$ cat config.mk
export PLATFORM = ihp-sg13g2
export DESIGN_NAME = sync_fifo_lvl_flat
export DESIGN_NICKNAME = d
export VERILOG_FILES = /design/src/rtl/sync_fifo_lvl_if.sv /design/src/rtl/sync_fifo_lvl.sv /design/src/flat_wrapper.sv
export SDC_FILE = /design/constraint.sdc
export NUM_CORES = 1
export LEC_CHECK = 0
export ABC_AREA = 1
export BUFFER_PORTS_ARGS = -buffer_cell sg13g2_buf_2
export CORE_MARGIN = 24
export CORE_UTILIZATION = 46
export CTS_CLUSTER_SIZE = 8
export DETAILED_ROUTE_END_ITERATION = 7
export PLACE_DENSITY = 0.68
export SYNTH_ARGS = -nofsm -noshare
export SYNTH_HDL_FRONTEND = slang
export SYNTH_SLANG_ARGS = --single-unit
$ cat constraint.sdc
create_clock -name CLK -period 1.1 [get_ports CLK]
set_clock_uncertainty 0.1 [all_clocks]
set_input_delay 0.22 -clock CLK [delete_from_list [all_inputs] [get_ports CLK]]
set_output_delay 0.22 -clock CLK [all_outputs]
set_load 0.05 [all_outputs]
$ cat src/rtl/sync_fifo_lvl_if.sv
// ============================================================================
// sync_fifo_lvl_if : handshake/status bundle between sync_fifo_lvl and its users
// Rev 1.0
// ============================================================================
`default_nettype none

interface sync_fifo_lvl_if #(
  parameter int WIDTH = 16,
  parameter int DEPTH = 8
);
  localparam int c_LVL_W = $clog2(DEPTH) + 1;

  logic               flush;
  logic               clr_err;
  logic               write_en;
  logic [WIDTH-1:0]   din;
  logic               read_en;
  logic [WIDTH-1:0]   dout;
  logic               dout_valid;
  logic               full;
  logic               empty;
  logic               almost_full;
  logic               almost_empty;
  logic [c_LVL_W-1:0] level;
  logic               overflow;
  logic               underflow;

  modport master (
    output flush, clr_err, write_en, din, read_en,
    input  dout, dout_valid, full, empty, almost_full, almost_empty,
           level, overflow, underflow
  );

  modport slave (
    input  flush, clr_err, write_en, din, read_en,
    output dout, dout_valid, full, empty, almost_full, almost_empty,
           level, overflow, underflow
  );
endinterface

`default_nettype wire

$ cat src/rtl/sync_fifo_lvl.sv
// ============================================================================
// sync_fifo_lvl : single-clock FIFO with fill level, thresholds, sticky errors
// and flush. Define SYNC_FIFO_FWFT_EN for first-word-fall-through output.
// Rev 1.0
// ============================================================================
`default_nettype none

module sync_fifo_lvl #(
  parameter int WIDTH     = 16,
  parameter int DEPTH     = 8,
  parameter int AF_THRESH = 6,
  parameter int AE_THRESH = 2
) (
  input  wire logic       CLK,
  input  wire logic       rstn,
  sync_fifo_lvl_if.slave  bus
);

  localparam int                 c_PTR_W   = $clog2(DEPTH);
  localparam int                 c_LVL_W   = c_PTR_W + 1;
  localparam logic [c_PTR_W-1:0] c_PTR_ONE = c_PTR_W'(1);
  localparam logic [c_LVL_W-1:0] c_LVL_ONE = c_LVL_W'(1);
  localparam logic [c_LVL_W-1:0] c_LVL_MAX = c_LVL_W'(DEPTH);
  localparam logic [c_LVL_W-1:0] c_AF_LVL  = c_LVL_W'(AF_THRESH);
  localparam logic [c_LVL_W-1:0] c_AE_LVL  = c_LVL_W'(AE_THRESH);

  logic [WIDTH-1:0]   mem_q [DEPTH];
  logic [c_PTR_W-1:0] wr_ptr_q, wr_ptr_d;
  logic [c_PTR_W-1:0] rd_ptr_q, rd_ptr_d;
  logic [c_LVL_W-1:0] level_q, level_d;
  logic               full_q, empty_q, af_q, ae_q;
  logic               ovf_q, ovf_d;
  logic               unf_q, unf_d;
  logic               w_rd_acc, w_wr_acc, w_mem_we;

  // Accept decisions use registered flags only; a full FIFO takes a write
  // only when a pop frees the slot at the same edge.
  always_comb begin
    w_rd_acc = bus.read_en & ~empty_q;
    w_wr_acc = bus.write_en & (~full_q | w_rd_acc);
    w_mem_we = w_wr_acc & ~bus.flush;
  end

  always_comb begin
    wr_ptr_d = wr_ptr_q;
    rd_ptr_d = rd_ptr_q;
    level_d  = level_q;
    ovf_d    = ovf_q;
    unf_d    = unf_q;
    if (bus.flush) begin
      wr_ptr_d = '0;
      rd_ptr_d = '0;
      level_d  = '0;
    end else begin
      if (w_wr_acc) wr_ptr_d = wr_ptr_q + c_PTR_ONE;
      if (w_rd_acc) rd_ptr_d = rd_ptr_q + c_PTR_ONE;
      case ({w_wr_acc, w_rd_acc})
        2'b10:   level_d = level_q + c_LVL_ONE;
        2'b01:   level_d = level_q - c_LVL_ONE;
        default: level_d = level_q;
      endcase
      // New errors win over a coincident clear.
      ovf_d = (bus.write_en & ~w_wr_acc) | (ovf_q & ~bus.clr_err);
      unf_d = (bus.read_en  & ~w_rd_acc) | (unf_q & ~bus.clr_err);
    end
  end

  always_ff @(posedge CLK or negedge rstn) begin
    if (!rstn) begin
      wr_ptr_q <= '0;
      rd_ptr_q <= '0;
      level_q  <= '0;
      full_q   <= 1'b0;
      empty_q  <= 1'b1;
      af_q     <= 1'b0;
      ae_q     <= 1'b1;
      ovf_q    <= 1'b0;
      unf_q    <= 1'b0;
    end else begin
      wr_ptr_q <= wr_ptr_d;
      rd_ptr_q <= rd_ptr_d;
      level_q  <= level_d;
      full_q   <= (level_d == c_LVL_MAX);
      empty_q  <= (level_d == '0);
      af_q     <= (level_d >= c_AF_LVL);
      ae_q     <= (level_d <= c_AE_LVL);
      ovf_q    <= ovf_d;
      unf_q    <= unf_d;
    end
  end

  // Storage is deliberately left out of reset.
  always_ff @(posedge CLK) begin
    if (w_mem_we) mem_q[wr_ptr_q] <= bus.din;
  end

`ifdef SYNC_FIFO_FWFT_EN
  assign bus.dout       = empty_q ? '0 : mem_q[rd_ptr_q];
  assign bus.dout_valid = ~empty_q;
`else
  logic [WIDTH-1:0] dout_q, dout_d;
  logic             dout_valid_q, dout_valid_d;

  always_comb begin
    dout_d       = dout_q;
    dout_valid_d = w_rd_acc & ~bus.flush;
    if (dout_valid_d) dout_d = mem_q[rd_ptr_q];
  end

  always_ff @(posedge CLK or negedge rstn) begin
    if (!rstn) begin
      dout_q       <= '0;
      dout_valid_q <= 1'b0;
    end else begin
      dout_q       <= dout_d;
      dout_valid_q <= dout_valid_d;
    end
  end

  assign bus.dout       = dout_q;
  assign bus.dout_valid = dout_valid_q;
`endif

  assign bus.level        = level_q;
  assign bus.full         = full_q;
  assign bus.empty        = empty_q;
  assign bus.almost_full  = af_q;
  assign bus.almost_empty = ae_q;
  assign bus.overflow     = ovf_q;
  assign bus.underflow    = unf_q;

endmodule

`default_nettype wire

$ cat src/flat_wrapper.sv
// flat-port wrapper written by rule: the top's interface ports become plain ports
module sync_fifo_lvl_flat 
#(
  parameter int WIDTH     = 16,
  parameter int DEPTH     = 8,
  parameter int AF_THRESH = 6,
  parameter int AE_THRESH = 2
)
  (CLK, rstn, bus_flush, bus_clr_err, bus_write_en, bus_din, bus_read_en, bus_dout, bus_dout_valid, bus_full, bus_empty, bus_almost_full, bus_almost_empty, bus_level, bus_overflow, bus_underflow);
  sync_fifo_lvl_if #(.WIDTH(WIDTH), .DEPTH(DEPTH)) bus_i ();
  input  wire logic CLK;
  input  wire logic rstn;
  input wire logic [$bits(bus_i.flush)-1:0] bus_flush;
  input wire logic [$bits(bus_i.clr_err)-1:0] bus_clr_err;
  input wire logic [$bits(bus_i.write_en)-1:0] bus_write_en;
  input wire logic [$bits(bus_i.din)-1:0] bus_din;
  input wire logic [$bits(bus_i.read_en)-1:0] bus_read_en;
  output wire logic [$bits(bus_i.dout)-1:0] bus_dout;
  output wire logic [$bits(bus_i.dout_valid)-1:0] bus_dout_valid;
  output wire logic [$bits(bus_i.full)-1:0] bus_full;
  output wire logic [$bits(bus_i.empty)-1:0] bus_empty;
  output wire logic [$bits(bus_i.almost_full)-1:0] bus_almost_full;
  output wire logic [$bits(bus_i.almost_empty)-1:0] bus_almost_empty;
  output wire logic [$bits(bus_i.level)-1:0] bus_level;
  output wire logic [$bits(bus_i.overflow)-1:0] bus_overflow;
  output wire logic [$bits(bus_i.underflow)-1:0] bus_underflow;
  assign bus_i.flush = bus_flush;
  assign bus_i.clr_err = bus_clr_err;
  assign bus_i.write_en = bus_write_en;
  assign bus_i.din = bus_din;
  assign bus_i.read_en = bus_read_en;
  assign bus_dout = bus_i.dout;
  assign bus_dout_valid = bus_i.dout_valid;
  assign bus_full = bus_i.full;
  assign bus_empty = bus_i.empty;
  assign bus_almost_full = bus_i.almost_full;
  assign bus_almost_empty = bus_i.almost_empty;
  assign bus_level = bus_i.level;
  assign bus_overflow = bus_i.overflow;
  assign bus_underflow = bus_i.underflow;
  sync_fifo_lvl #(.WIDTH(WIDTH), .DEPTH(DEPTH), .AF_THRESH(AF_THRESH), .AE_THRESH(AE_THRESH)) u_core (.CLK(CLK), .rstn(rstn), .bus(bus_i));
endmodule
**After elaboration in Yosys (flattened, before gate mapping)**

Memory sizes are Yosys's and may differ from the RTL's. A register that Yosys moved wholly into a read port is not among the register bits.
Index checks and enable logic that the tools add are counted.

- Bits in registers: 17
- Bits in latches: 0
- Bits in writable memories: 128
- ROM bits: 0
- Bits of input ports: 22
- Memories: 1

- Add/subtract/negate cells: 4
- $mul: 0
- Div/mod/pow operators: 0
- Magnitude comparators: 2
- Equality and inequality tests: 3
- Shifts and indexed selects: 0
- Multiplexer cells: 8
- Bitwise operators: 17
- Reduce and logical (&&, ||, !) cells: 4

Memories:

| name | words | bits a word | rd ports | clocked after memory_dff | wr ports | line | source |
|---|---|---|---|---|---|---|---|
| u_core.mem_q | 8 | 16 | 1 | 1 | 1 | sync_fifo_lvl.sv:27 | `logic [WIDTH-1:0] mem_q [DEPTH];` |

Operator list:

| cell | number |
|---|---|
| $mux W3 | 4 |
| $and A1 B1 Y1 | 8 |
| $pmux W4 S2 | 1 |
| $add A3 B1 Y3 const B | 2 |
| $not A1 Y1 | 6 |
| $add A4 B1 Y4 const B | 1 |
| $eq A4 B4 Y1 const B | 1 |
| $ge A4 B3 Y1 const B | 1 |
| $le A4 B2 Y1 const B | 1 |
| $logic_not A4 Y1 | 1 |
| $mux W4 | 1 |
| $reduce_bool A2 Y1 | 2 |
| $sub A4 B1 Y4 const B | 1 |
| $or A1 B1 Y1 | 3 |
| $eq A2 B1 Y1 const B | 1 |
| $eq A2 B2 Y1 const B | 1 |
| $mux W1 | 2 |
| $logic_not A1 Y1 | 1 |

**Logic depth before layout (Yosys ltp)**

Gate-level depths: netlist of run 1.

- Depth after elaboration: 8
- Gate-level depth with buffers: 11
- Mapped depth without buffers: 11

**Worst setup path before layout of run 1**

No wires, ideal clock.

- Path type: register to register
- From: reg u_core.level_q[1], in the netlist u_core.bus.level[1]
- To: reg u_core.full_q, in the netlist u_core.bus.full
- Arrival: 0.973 ns
- Path slack: -0.091 ns
- Cell stages (with the launch flop): 10
- Buffers on the path: 0
- Period minus slack after synthesis: 1.191 ns
- Cell sequence: dfrbpq_1 > inv_1 > nor3_2 > nor2_2 > nand3_1 > nand2_1 > nand2_1 > nor2b_2 > nand2_2 > nor2_2

- Cells in the longest elaborated chain, start to end: 4
- Elaborated cells between the ends (all ways): 5
- Classes of those cells: 2 x add/sub; 1 x eq/ne; 2 x mux

Ends and longest elaborated chain:

| what | line | source |
|---|---|---|
| start, declared | sync_fifo_lvl.sv:30 | `logic [c_LVL_W-1:0] level_q, level_d;` |
| start signal, assigned | sync_fifo_lvl.sv:82 | `level_q <= level_d;` |
| $sub A4 B1 Y4 / $add A4 B1 Y4 (equally long branches) | sync_fifo_lvl.sv:59, sync_fifo_lvl.sv:58 |  |
| $pmux W4 S2 * | sync_fifo_lvl.sv:57 | `case ({w_wr_acc, w_rd_acc})` |
| $mux W4 * | sync_fifo_lvl.sv:50 | `if (bus.flush) begin` |
| net u_core.level_d[3] | sync_fifo_lvl.sv:30 |  |
| $eq A4 B4 Y1 * | sync_fifo_lvl.sv:83 | `full_q <= (level_d == c_LVL_MAX);` |
| end signal, assigned | sync_fifo_lvl.sv:83 |  |
| end, declared | sync_fifo_lvl.sv:31 | `logic full_q, empty_q, af_q, ae_q;` |

Mark *: on every way through the listed nets, which the timed path passes. The rest lies on a longest branch.
A chain may end at the register's enable or synchronous reset.

**Final worst setup path of run 1**

- From: reg u_core.empty_q, in the netlist u_core.bus.empty
- To: mem u_core.mem_q[0][2]

- Cells in the longest elaborated chain, start to end: 7

Ends and longest elaborated chain:

| what | line | source |
|---|---|---|
| start, declared | sync_fifo_lvl.sv:31 |  |
| start signal, assigned | sync_fifo_lvl.sv:84 | `empty_q <= (level_d == '0);` |
| $not A1 Y1 | sync_fifo_lvl.sv:39 | `w_rd_acc = bus.read_en & ~empty_q;` |
| $and A1 B1 Y1 | sync_fifo_lvl.sv:39 |  |
| $or A1 B1 Y1 | sync_fifo_lvl.sv:40 | `w_wr_acc = bus.write_en & (~full_q \| w_rd_acc);` |
| $and A1 B1 Y1 | sync_fifo_lvl.sv:40 |  |
| $and A1 B1 Y1 | sync_fifo_lvl.sv:41 | `w_mem_we = w_wr_acc & ~bus.flush;` |
| $mux W1 | sync_fifo_lvl.sv:94 | `if (w_mem_we) mem_q[wr_ptr_q] <= bus.din;` |
| $mux W1 (not written as such) | sync_fifo_lvl.sv:94 |  |
| end, declared | sync_fifo_lvl.sv:27 |  |

Every way passes these cells.

==> results of run 1 <==
==> logic make-up (layout without fill, tap and decap cells) <==
logic type	Yosys count	after routing
mux	12	12
flops	161	161
other cells	1	128
xor+xnor	2	2
buf+inv	117	341
compound gates	244	244
simple gates	290	290
==> power by group through the flow <==
stage | Clock [mW] | Combinational [mW] | Sequential (mW)
after floorplan | 0 | 1.67 | 10.5
after global placement | 0 | 3.32 | 10.0
after detailed placement | 0 | 3.37 | 10.0
after CTS | 6.31 | 3.62 | 10.0
after global routing | 6.59 | 4.19 | 10.1
final | 6.27 | 3.84 | 10.0
==> metal layers <==
layer / GRT usage [%] / vias to the layer above / wire length (um) / part of all wire, %
Metal5: 0 / - / 48 / 0.17
Metal4: 0 / 3 / 879 / 3.0
Metal3: 12.6 / 135 / 12400 / 43
Metal2: 19.3 / 2886 / 15600 / 54
Metal1: - / 3458 / - / -
==> tightest hold or removal path: cells and delay by family <==
family                 cells  cell delay [ns]
AOI/OAI and AO/OA          1             0.09
buffers and inverters      2             0.19
==> cells in the mapped netlist (5+ instances only) <==
cell        n  area, um2
nor2_2      5       54.4
buf_1      19        138
a21oi_1    44        399
nand2_2    65        708
nand3_1    31        281
nand2_1   104        755
nor2b_1    10       90.7
buf_2      22        200
nand2b_1   46        417
nor2_1     22        160
o21ai_1   179       1620
dfrbpq_1  161       7890
buf_8      12        283
mux2_1     12        218
a221oi_1    6       87.1
inv_1      61        332
a22oi_1     7       75.9
a21o_1      8        102
==> state kept, by name (all words and copies together), names as in the netlist <==
register and cells:
u_core.bus.dout 16, u_core.bus.full 1, u_core.bus.dout_valid 1, u_core.bus.almost_empty 1
u_core.rd_ptr_q 3, u_core.bus.overflow 1, u_core.bus.almost_full 1, u_core.bus.underflow 1
u_core.bus.level 4, u_core.bus.empty 1, u_core.wr_ptr_q 3, u_core.mem_q 128
==> worst min path at each step <==
stage	startpoint	endpoint	slack [ns]
2_1_floorplan	u_core.mem_q[2][0]	u_core.mem_q[2][0]	0.17
3_3_place_gp	u_core.mem_q[3][4]	u_core.mem_q[3][4]	0.17
3_5_place_dp	u_core.mem_q[2][6]	u_core.mem_q[2][6]	0.18
4_1_cts	bus_din[2]	u_core.mem_q[1][2]	0.05
5_1_grt	bus_din[2]	u_core.mem_q[1][2]	0.05
6_report	bus_din[2]	u_core.mem_q[1][2]	0.05
==> metrics by stage <==
step           worst slack [ns]  util [%]  power (mW)  setup TNS (ns)
2_1_floorplan           -0.0634         -        12.2           -3.93
3_3_place_gp             -0.184      56.2        13.3          -17.83
3_5_place_dp             -0.212      56.2        13.4          -20.65
4_1_cts                  -0.108      65.0        19.9           -8.80
5_1_grt                  -0.222      66.9        20.9          -24.19
6_report                 -0.129      66.9        20.1           -9.74
==> area by class of cell <==
cell class | instances | area share [%]
Timing Repair Buffer | 226 | 19.3
Clock inverter | 1 | 0.0275
Clock buffer | 50 | 7.64
Multi-Input combinational cell | 548 | 26.5
Tie cell | 128 | 4.70
Inverter | 64 | 1.88
Sequential cell | 161 | 40.0
==> timing repair <==
action	CTS	global route
hold endpoints to repair	4	0
endpoints found under the setup margin	154	169
hold buffers	5	0
setup buffers	22	8
pin swaps	7	8
resized for setup	95	70
==> flow_summary.toml, run 1 <==
[global_routing]
antenna_found_initial = 0
grt-ovfl-total = 0
track_usage_pct = 7.79
grt_max_degree = 17
grt_pass1_vias = 6668
grt_pass1_wl_mm = 43.9

[min_path]
min_path_type = "input port to register"
whs_path_depth = 3

[power_and_ir_drop]
power.share.clock_pct = 31.1
p_leak_nw = 788
swShare_pct = 22.7
pwr-share-seq_pct = 49.8
power_frac_comb_pct = 19.0
powerDensity_nw_per_um2 = 1020
p_int_mw = 15.6
ir_drop_uv = 13200
p_switching_mw = 4.57

[status]
status = "complete, but fails checks"
failed_checks = "fanout limit, setup timing"

[drt]
drc = 0
initialDrtViolationCount = 339
drt_pass1_iterations = 4
antenna_left = 0
num_vias = 6482
wl_mm = 28.9
viasPerCell = 5.50
wl_per_cell_um = 24.6

[logic_synthesis]
synth-seq-cells = 161
ys_warn_count = 1
synth.yosys.seq_area_share_pct = 56.5
synth_comb_area_leader = "simple AND/OR/NAND/NOR gates"
synth.avg_cell_area_um2 = 16.9
synth_cell_types = 26
synthSimpleGateAreaFrac_pct = 18.3
syn_area_um2 = 14000
synth_mux_area_share_pct = 1.56
ys.flop_type = "dfrbpq_1"
netlist_instances = 827
synth_compound_gate_area_share_pct = 16.4
synthXorXnorAreaFrac_pct = 0.208

[final_layout]
fillers = 1373
finalNonFillerCells = 1178
nNetsFinal = 1200
layout-area-overhead-vs-synth_pct = 41.7
layout-drive-gt1-share_pct = 28.4
final_common_cell = "o21ai_1"
mostFrequentLayoutCells = "179 x o21ai_1, 152 x dfrbpq_1, 128 x tiehi, 90 x nand2_2, 83 x buf_8"
seq_area_um2 = 7900
num_antenna_cells = 0
final_area_um2 = 19800
multiInputGateArea_um2 = 5240

[die]
die_w_um = 222
start_util_pct = 47.2
fp-row-count = 45
dieArea_um2 = 49400
pin_count = 49
tapCellCount = 0
core_um2 = 29600
die_height_um = 222

[placed_design]
io_buffers = 48
routabilityCongestion = 0.502
dp.cells = 1098
dp_hpwl_mm = 20.4
place_area_um2 = 16600

[sta]
max_freq_ghz = 0.813
setup_viol = 140
period_needed_ns = 1.23
fin_hold_ws_ns = 0.0535
tightest_slew_ns = 0.224
maxSlewHeadroom_pct = 91.1
drv_fanout = 1
period_share_pct = 112
rsz0062_at_grt = "yes"
final_hold_viol_count = 0
fin_ws_ns = -0.129
drv_slew = 0

[clock_network]
clock_path_buffers = 3
clk_pin_slew_worst_paths_ns = 0.03
clock_latency_ns = 0.38
root_buffer = "buf_8"
numCtsBuffers = 49
clock-sinks = 161
cts_tree = "done"
htreeDepth = 5

[critical_path]
cp_max_fo = 6
cpMostUsedCell = "nand2_2"
crit_family = "simple AND/OR/NAND/NOR gates"
worstSetupEndpointType = "register"
r2r_cells = 10
required_ns = 1.23
crit_path_cell_trace = "nand2_2 > nand2_2 > nand2_2 > inv_4 > nand3_1 > inv_4 > nand2_2 > buf_8 > buf_16 > o21ai_1"
r2r-end = "u_core.mem_q[0][2]"
reg2reg_from = "u_core.bus.empty"
worst-path-buf-inv = 4
critical_path_class = "register to register"
critPathSlowestCell = "dfrbpq_2"
worst-r2r-setup-slack_ns = -0.13
cp.arrival_ns = 1.36
critPathCapture = "u_core.mem_q[0][2]"
cp_num_cells = 10
cp-start-kind = "register"
crit_path_max_incr_delay_ns = 0.19
cp-startpoint = "u_core.bus.empty"

[flow_run]
drv_cap = 0
(Power assumes the default switching activity.)
==> inputs of run 2 (changes only) <==
PLACE_DENSITY = 0.65   (was 0.68)
clock period = 1.25 ns   (was 1.1 ns; I/O delays follow)
==> flow_summary.toml, run 2 (same netlist as run 1, synthesis figures left out) <==
[sta]
drv_slew = 0
setup_viol = 1
period_share_pct = 100
rsz0062_at_grt = "yes"
fin_hold_ws_ns = 0.0291
final_hold_viol_count = 0
drv_fanout = 1
maxSlewHeadroom_pct = 90.6
period_needed_ns = 1.26
fin_ws_ns = -0.00557
max_freq_ghz = 0.796
tightest_slew_ns = 0.237
tns_ns = -0.00557

[placed_design]
routabilityCongestion = 0.502
place_ws_ns = -0.121
dp_hpwl_mm = 19.9
io_buffers = 48

[global_routing]
grt-ovfl-total = 0
grt_max_degree = 17
grt_use_metal3_pct = 12.6
antenna_found_initial = 0
use_metal2_pct = 17.6
grt_pass1_vias = 6388
grt_pass1_wl_mm = 41.9
metal4_usage_pct = 0
track_usage_pct = 7.41
grt_busiest_layer = "Metal2"

[clock_network]
clock_path_buffers = 3
clk_pin_slew_worst_paths_ns = 0.02
htreeDepth = 5
root_buffer = "buf_8"
clock_latency_ns = 0.37
cts_tree = "done"
numCtsBuffers = 49
clock-sinks = 161

[final_layout]
final_common_cell = "o21ai_1"
layout-area-overhead-vs-synth_pct = 32.1
regMostFlops = "u_core.mem_q"
num_antenna_cells = 0
nNetsFinal = 1157
layout-drive-gt1-share_pct = 24.2
fin_util_pct = 62.4
largest_reg_flops = 128
mostFrequentLayoutCells = "179 x o21ai_1, 159 x dfrbpq_1, 128 x tiehi, 102 x nand2_1, 74 x buf_2"

[die]
dieArea_um2 = 49400
tapCellCount = 0
core_um2 = 29600
fp-row-count = 45
die_height_um = 222
die_w_um = 222
pin_count = 49
start_util_pct = 47.2

[critical_path]
required_ns = 1.40
worstSetupEndpointType = "register"
cp_max_fo = 4
cp-start-kind = "register"
cp.arrival_ns = 1.41
critical_path_class = "register to register"

[drt]
wl_per_cell_um = 24.0
drt_pass1_iterations = 4
num_vias = 6163
wl_mm = 27.3
viasPerCell = 5.43
initialDrtViolationCount = 284
antenna_left = 0
drc = 0

[power_and_ir_drop]
ir_drop_uv = 22500
p_leak_nw = 827
powerDensity_nw_per_um2 = 939

[status]
failed_checks = "fanout limit, setup timing"
status = "complete, but fails checks"

[min_path]
min_path_type = "input port to register"

[flow_run]
drv_cap = 0
run 2: changes by cell type in the layout (fill, tap and decap cells not counted), moves of 10 or more:
cell     delta
nand2_1    +23
buf_8      -13
nand2_2    -23
buf_16     -17
buf_1      -21
buf_2      +10
run 2: final cells by class:
cell class                 instances  area, um2
fill                            1512      11100
sequential                       161       7890
multi-input combinational        548       5110
timing repair buffer             183       2640
clock buffer                      49       1500
tie                              128        929
inverter                          64        367
clock inverter                     1       5.44
run 2: repair_timing:
item                                    in CTS  in global routing
endpoints found under the setup margin      18                129
hold buffers                                 2                  0
hold endpoints to repair                     1                  0
setup buffers                                5                  8
pin swaps                                    1                  4
resized for setup                            2                 60
run 2: per-stage QoR:
| step | cell area [um2] | instances | total power, mW |
|---|---|---|---|
| after detailed placement | 16200 | 1069 | 11.7 |
| after global routing | 18400 | 1134 | 18.0 |
| final | 18400 | 1134 | 17.3 |
| after global placement | 16200 | 1069 | 11.7 |
| after CTS | 17800 | 1126 | 17.3 |
| after floorplan | 14900 | 954 | 10.7 |
run 2: per-layer routing:
metal	vias to the layer above	wire length, um	share of wire, %
Metal2	2757	14400	53
Metal3	51	12500	46
Metal5	-	3	0.011
Metal4	2	363	1.3
Metal1	3353	-	-
run 2: worst paths after layout:
| kind | from | end | slack [ns] | cells past startpoint |
|---|---|---|---|---|
| max | u_core.bus.empty | u_core.bus.full | -0.006 | 12 |
| min | bus_clr_err | u_core.bus.underflow | 0.03 | 4 |
| max reg2reg | u_core.bus.empty | u_core.bus.full | -0.006 | 12 |
| min reg2reg | u_core.mem_q[0][13] | u_core.mem_q[0][13] | 0.18 | 2 |
| max in group asynchronous | rstn | u_core.bus.almost_empty | 0.72 | 2 |
| min in group asynchronous | rstn | u_core.bus.underflow | 0.04 | 1 |
run 2: power breakdown:
group | internal (mW) | switching, mW
Sequential | 8.39 | 0.382
Combinational | 1.21 | 1.80
Clock | 3.79 | 1.73
Total | 13.4 | 3.92
run 2: critical path, cell delays in order (launching register included):
cell	delay, ns
dfrbpq_2	0.19
nand2_2	0.07
buf_4	0.09
buf_8	0.07
nor2b_2	0.07
nor2b_2	0.05
nor2_2	0.06
nand3_1	0.10
nand3_1	0.06
nand2_1	0.07
nor2b_2	0.10
nand2_2	0.06
nor2_2	0.04
